[src/rtl/dcache_2way_wt.sv]
// Two-way set-associative write-through, no-write-allocate data cache.
// Loads that hit return in the same cycle. Load misses refill through a
// request/acknowledge memory port. Every store is written through to memory;
// a store that hits also updates the cached word. Replacement is LRU per set.
module dcache_2way_wt #(
  parameter int ADDRESS_WIDTH = 32,
  parameter int DATA_WIDTH    = 32,
  parameter int SET_WIDTH     = 3,
  parameter int TAG_WIDTH     = ADDRESS_WIDTH - SET_WIDTH - 2,
  parameter int COUNT_WIDTH   = 16
) (
  input  logic                     clk,
  input  logic                     rst_n,
  input  logic                     cpu_req,
  input  logic                     cpu_we,
  input  logic [ADDRESS_WIDTH-1:0] cpu_addr,
  input  logic [DATA_WIDTH-1:0]    cpu_wd,
  output logic [DATA_WIDTH-1:0]    cpu_rd,
  output logic                     cpu_ready,
  input  logic                     flush,
  output logic                     mem_req,
  output logic                     mem_we,
  output logic [ADDRESS_WIDTH-1:0] mem_addr,
  output logic [DATA_WIDTH-1:0]    mem_wd,
  input  logic [DATA_WIDTH-1:0]    mem_rd,
  input  logic                     mem_ack,
  output logic [COUNT_WIDTH-1:0]   hit_count,
  output logic [COUNT_WIDTH-1:0]   miss_count
);
  localparam int OFF  = $clog2(DATA_WIDTH / 8);
  localparam int SETS = 1 << SET_WIDTH;
  localparam int WA   = ADDRESS_WIDTH - OFF;   // word-address width

  typedef enum logic [1:0] {IDLE, MISS, WRITE, RESP} state_e;
  state_e state_q, state_d;

  logic [SETS-1:0][1:0]     valid_q, valid_d;
  logic [SETS-1:0]          lru_q, lru_d;     // names the least-recently-used way
  logic [TAG_WIDTH-1:0]     tag_q  [SETS][2];
  logic [DATA_WIDTH-1:0]    data_q [SETS][2];
  logic [WA-1:0]            addr_q, addr_d;   // latched word address
  logic [DATA_WIDTH-1:0]    wd_q, wd_d;
  logic [DATA_WIDTH-1:0]    rd_q, rd_d;       // last load data returned to the CPU
  logic [COUNT_WIDTH-1:0]   hit_q, hit_d, miss_q, miss_d;

  // Array write port, shared by store hits and refills
  logic                     arr_we;
  logic [SET_WIDTH-1:0]     arr_set;
  logic                     arr_way;
  logic [TAG_WIDTH-1:0]     arr_tag;
  logic [DATA_WIDTH-1:0]    arr_data;

  logic [SET_WIDTH-1:0]     cpu_set, lat_set;
  logic [TAG_WIDTH-1:0]     cpu_tag, lat_tag;
  logic [1:0]               hit_way;
  logic                     hit, hit_w, victim;
  logic [DATA_WIDTH-1:0]    hit_data;
  logic                     unused_off;

  assign unused_off = ^cpu_addr[OFF-1:0];

  // Combinational lookup on the live CPU address and victim choice on the latched one
  always_comb begin
    cpu_set  = cpu_addr[OFF +: SET_WIDTH];
    cpu_tag  = cpu_addr[ADDRESS_WIDTH-1 -: TAG_WIDTH];
    hit_way[0] = valid_q[cpu_set][0] && (tag_q[cpu_set][0] == cpu_tag);
    hit_way[1] = valid_q[cpu_set][1] && (tag_q[cpu_set][1] == cpu_tag);
    hit      = |hit_way;
    hit_w    = hit_way[1];
    hit_data = data_q[cpu_set][hit_w];
    lat_set  = addr_q[SET_WIDTH-1:0];
    lat_tag  = addr_q[WA-1 -: TAG_WIDTH];
    // Prefer an empty way (way0 first) before evicting the LRU way
    if (!valid_q[lat_set][0])      victim = 1'b0;
    else if (!valid_q[lat_set][1]) victim = 1'b1;
    else                           victim = lru_q[lat_set];
  end

  // Next-state, array update and CPU/memory handshake outputs
  always_comb begin
    state_d   = state_q;
    valid_d   = valid_q;
    lru_d     = lru_q;
    addr_d    = addr_q;
    wd_d      = wd_q;
    rd_d      = rd_q;
    hit_d     = hit_q;
    miss_d    = miss_q;
    arr_we    = 1'b0;
    arr_set   = cpu_set;
    arr_way   = hit_w;
    arr_tag   = cpu_tag;
    arr_data  = cpu_wd;
    cpu_ready = 1'b0;
    cpu_rd    = rd_q;
    mem_req   = 1'b0;
    mem_we    = 1'b0;
    case (state_q)
      IDLE: begin
        if (flush) begin
          valid_d = '0;
          lru_d   = '0;
        end else if (cpu_req) begin
          if (hit) begin
            lru_d[cpu_set] = ~hit_w;
            hit_d = (&hit_q) ? hit_q : hit_q + COUNT_WIDTH'(1);
          end
          if (cpu_we) begin
            arr_we  = hit;   // no-write-allocate: a missing store leaves the array alone
            addr_d  = cpu_addr[ADDRESS_WIDTH-1:OFF];
            wd_d    = cpu_wd;
            state_d = WRITE;
          end else if (hit) begin
            cpu_ready = 1'b1;
            cpu_rd    = hit_data;
            rd_d      = hit_data;
          end else begin
            addr_d  = cpu_addr[ADDRESS_WIDTH-1:OFF];
            miss_d  = (&miss_q) ? miss_q : miss_q + COUNT_WIDTH'(1);
            state_d = MISS;
          end
        end
      end
      MISS: begin
        mem_req = 1'b1;
        if (mem_ack) begin
          arr_we   = 1'b1;
          arr_set  = lat_set;
          arr_way  = victim;
          arr_tag  = lat_tag;
          arr_data = mem_rd;
          valid_d[lat_set][victim] = 1'b1;
          lru_d[lat_set] = ~victim;
          rd_d     = mem_rd;
          state_d  = RESP;
        end
      end
      WRITE: begin
        mem_req = 1'b1;
        mem_we  = 1'b1;
        if (mem_ack) state_d = RESP;
      end
      RESP: begin
        cpu_ready = 1'b1;
        state_d   = IDLE;
      end
      default: state_d = IDLE;
    endcase
  end

  assign mem_addr   = {addr_q, {OFF{1'b0}}};
  assign mem_wd     = wd_q;
  assign hit_count  = hit_q;
  assign miss_count = miss_q;

  // Control state, valid/LRU bits, latches and counters
  always_ff @(posedge clk or negedge rst_n) begin
    if (!rst_n) begin
      state_q <= IDLE;
      valid_q <= '0;
      lru_q   <= '0;
      addr_q  <= '0;
      wd_q    <= '0;
      rd_q    <= '0;
      hit_q   <= '0;
      miss_q  <= '0;
    end else begin
      state_q <= state_d;
      valid_q <= valid_d;
      lru_q   <= lru_d;
      addr_q  <= addr_d;
      wd_q    <= wd_d;
      rd_q    <= rd_d;
      hit_q   <= hit_d;
      miss_q  <= miss_d;
    end
  end

  // Tag and data storage, not reset (qualified by the valid bits)
  always_ff @(posedge clk) begin
    if (arr_we) begin
      tag_q[arr_set][arr_way]  <= arr_tag;
      data_q[arr_set][arr_way] <= arr_data;
    end
  end
endmodule

[config.mk]
export PLATFORM = asap7
export DESIGN_NAME = dcache_2way_wt
export DESIGN_NICKNAME = d
export VERILOG_FILES = /design/src/rtl/dcache_2way_wt.sv
export SDC_FILE = /design/constraint.sdc
export NUM_CORES = 1
export LEC_CHECK = 0
export BUFFER_PORTS_ARGS = -buffer_cell BUFx4_ASAP7_75t_R
export CAP_MARGIN = 20
export CORE_UTILIZATION = 50
export CORNER = TC
export DETAILED_ROUTE_END_ITERATION = 16
export GPL_ROUTABILITY_DRIVEN = 0
export PLACE_DENSITY = 0.72
export REMOVE_ABC_BUFFERS = 1
export SETUP_SLACK_MARGIN = 20.0
export SLEW_MARGIN = 20
export SYNTH_ARGS = -nofsm -noshare
export SYNTH_HDL_FRONTEND = slang
export SYNTH_SLANG_ARGS = --single-unit
[constraint.sdc]
# times in ps, capacitances in fF
create_clock -name clk -period 880 [get_ports clk]
set_input_delay 176 -clock clk [delete_from_list [all_inputs] [get_ports clk]]
set_output_delay 176 -clock clk [all_outputs]
set_load 5 [all_outputs]
==> summary.md <==
| Metric | Value |
|---|---|
| Run status | finished, violations left |
| Failing checks | slew limit |
| Overall power | 6.31 mW |
| Sw frac | 35.7% |
| GR Layer Usage M4 | 3.54% |
| ANT cells | 0 |
| GRT Overall Usage | 14.8% |
| Static leakage | 760 nW |
| Crit start category | input pin |
| Depth of the CTS H-tree | 2 |
| Distinct cells, synth | 49 |
| CTS max path bufs | 3 |
| Clock latency on the worst-skew pair | 118 ps |
| Area Overhead vs Synth | 5.81% |
| Synth top cells by count | 998 x AOI21x1, 944 x DFFHQNx1, 603 x BUFx2 |
| Fin Clk Skew | 15.9 ps |
| Cell area power density | 7350 nW/um2 |
| Pin count of the biggest net entering global routing | 124 |
| Async SR Flop Fraction | 13.9% |
| DRT Wirelength | 23100 um |
| Final Max Slew Viols | 91 |
| Vias in the first global route | 53500 |
| Detail Route Antenna Nets | 0 |
| Sequential fraction of the synthesis area | 41.0% |
| I/O Pins | 233 |
| Slew HR | -21.1% |
| Avg Inst Size Synth | 0.139 um2 |
| Die X | 42.3 um |
| Clock Sinks | 1096 |
| Post-layout min period | 874 ps |
| Core Area | 1610 um2 |
| Fraction of layout cells with a size suffix above 1 | 24.5% |
| DP Wirelength | 13700 um |
| Synth Flop Type | DFFHQNx1 |
| Final #Nets | 5943 |
| Leading area contributor after synthesis | DFFHQNx1 |
| DRT iter0 DRCs | 1432 |
| Row Count | 148 |
| Final worst slack | 5.74 ps |
| HP Class | reg2reg |
| RSZ-0062 raised after global routing | true |
| GR Overflow Total | 0 |
| DR DRC count | 0 |
| Endpoints failing setup | 0 |
| Die area | 1790 um2 |
| Synthesized flop and latch total | 1096 |
| Layout Utilization | 53.4% |
| Num CTS Buffers | 58 |
| IO Port Bufs | 228 |
| CP arrival | 698 ps |
| Pre-CTS setup slack | 4.03 ps |
| P_sw | 2.25 mW |
| Sequential power share | 47.3% |
| CP max FO | 28 |
| Global-route wire length before repair | 33200 um |
| Comb pwr share | 35.2% |
| Worst Path Required | 704 ps |
| Synthesized cell area | 811 um2 |
| Global routing's busiest layer | M2 |
| Hold_buf cts | 0 |
| CP Class | in2out |
| FILL cells | 7861 |
| Post-synth top area share | 33.9% |
| Cell Int Power | 4.05 mW |
| Final Hold Fails | 0 |
| Max-Cap Viols | 0 |
| M3 Use GR | 31.3% |
| Routed length per instance | 3.69 um |
| Vias | 61900 |
| Most used standard cell by instance count after synthesis | AOI21x1 |
| Ys Warns | 1 |
| Routing usage on M2 | 34.8% |
| Vias per Instance | 9.89 |
| CTS Root Buffer Type | BUFx8 |
| Syn Inst Count | 5821 |
| Clock power frac | 17.5% |
| VDD IR-drop max | 2630 uV |
| Period utilisation layout | 99.3% |
| Largest cells by area after synthesis | DFFHQNx1 34%, AOI21x1 14%, DFFASRHQNx1 7.1% |
| Max Fclk | 1140 MHz |
| Worst hold margin | 52.1 ps |
| Initial DRT Pass Iterations | 4 |
| FF-to-FF setup slack | 163 ps |
| Crit. End Element | primary output |
| Initial Utilization | 50.5% |
| CTS tree | built |
| Die Y | 42.3 um |
| Worst-path clk slew | 18 ps |
| Least-Margin Pin Slew | 388 ps |
[routing by layer]
layer	routed length, um	part of all wire, %
M7	0	0
M6	3	0.013
M5	593	2.6
M4	3220	14
M3	11600	50
M2	7710	33
[flip-flops by register name (all words and copies together), names as in the netlist]
signal and count:
data_q 512, tag_q 432, mem_wd 32, rd_q 32, addr_q 30, hit_count 16
miss_count 16, valid_q 16, lru_q 8, state_q 2
[final timing paths]
path / start / to / cells past startpoint
worst max-delay path: cpu_addr[3] / cpu_rd[21] / 14
worst min-delay path: tag_q[1][26] / tag_q[1][26] / 1
worst max register to register: addr_q[1] / tag_q[3][33] / 11
worst min register to register: tag_q[1][26] / tag_q[1][26] / 1
max in group asynchronous: rst_n / hit_count[1] / 2
min in group asynchronous: rst_n / mem_wd[22] / 1
[cell families after synthesis]
family | share of synthesized area, %
AO/OA/AOI/OAI | 29.9
AND/OR/NAND/NOR | 20.3
other | 0.0108
XOR/XNOR | 1.23
buffers and inverters | 7.56
flip-flops | 41.0
[placed cells by master, fill, tap and decap left out, drive strengths merged, types with 40 or more instances in the layout]
cell       Yosys  routed
INV          239     253
BUF          672     572
OAI21         43      43
NAND2        237     237
AO21         157     157
TIEHI          1     152
OAI22        150     150
NOR2          58      58
AND4         481     481
DFFHQN       944     944
OR4          102     102
AND5          98      98
XNOR2         54      54
AND3         352     352
DFFASRHQN    152     152
OA22         132     132
AOI22         40      40
OA21         290     290
AOI21        998     998
AND2         130     132
OR2           49      49
OA211        124     124
OR3          162     162
[through the flow]
stage,TNS [ps],cell area (um2),cells
after detailed placement,0,827,6124
final,0,858,6262
after global routing,0,858,6262
after global placement,0,827,6124
after CTS,0,856,6251
after floorplan,-1589800,767,5301
[worst max-delay path: stages]
cell     delay (ps)
BUFx4            32
BUFx6f           33
AND2x6           45
OA211x2          42
OR4x1            53
XNOR2x2          39
AND5x1           36
AND4x1           36
BUFx6f           25
BUFx24           32
OR4x1            25
AND3x1           28
OA21x2           23
BUFx4            29
[what timing repair did]
| item | CTS | global route |
|---|---|---|
| setup buffers | 13 | 7 |
| gates resized for setup | 27 | 21 |
| endpoints found under the setup margin | 33 | 33 |
| pin swaps | 4 | 3 |
| cloned | 4 | 0 |
[layout make-up]
cell class	count	area [um2]	share of cell area [%]
clock buffers	94	23.3	2.71
clock inverters	16	2.01	0.234
inverters	239	10.6	1.24
multi-input cells	3814	418	48.7
flip-flops and latches	1096	333	38.8
well taps	371	10.8	1.26
tie cells	154	6.74	0.785
repair buffers	478	54.3	6.33
[power by group through the flow]
stage / clock network, mW / registers (mW) / logic [mW]
2_1_floorplan: 0 / 2.99 / 1.71
3_3_place_gp: 0 / 3.03 / 2.16
3_5_place_dp: 0 / 3.04 / 2.18
4_1_cts: 1.10 / 2.98 / 2.19
5_1_grt: 1.14 / 3.02 / 2.30
6_report: 1.10 / 2.99 / 2.22
No activity file was read; power rests on OpenSTA's default activity.
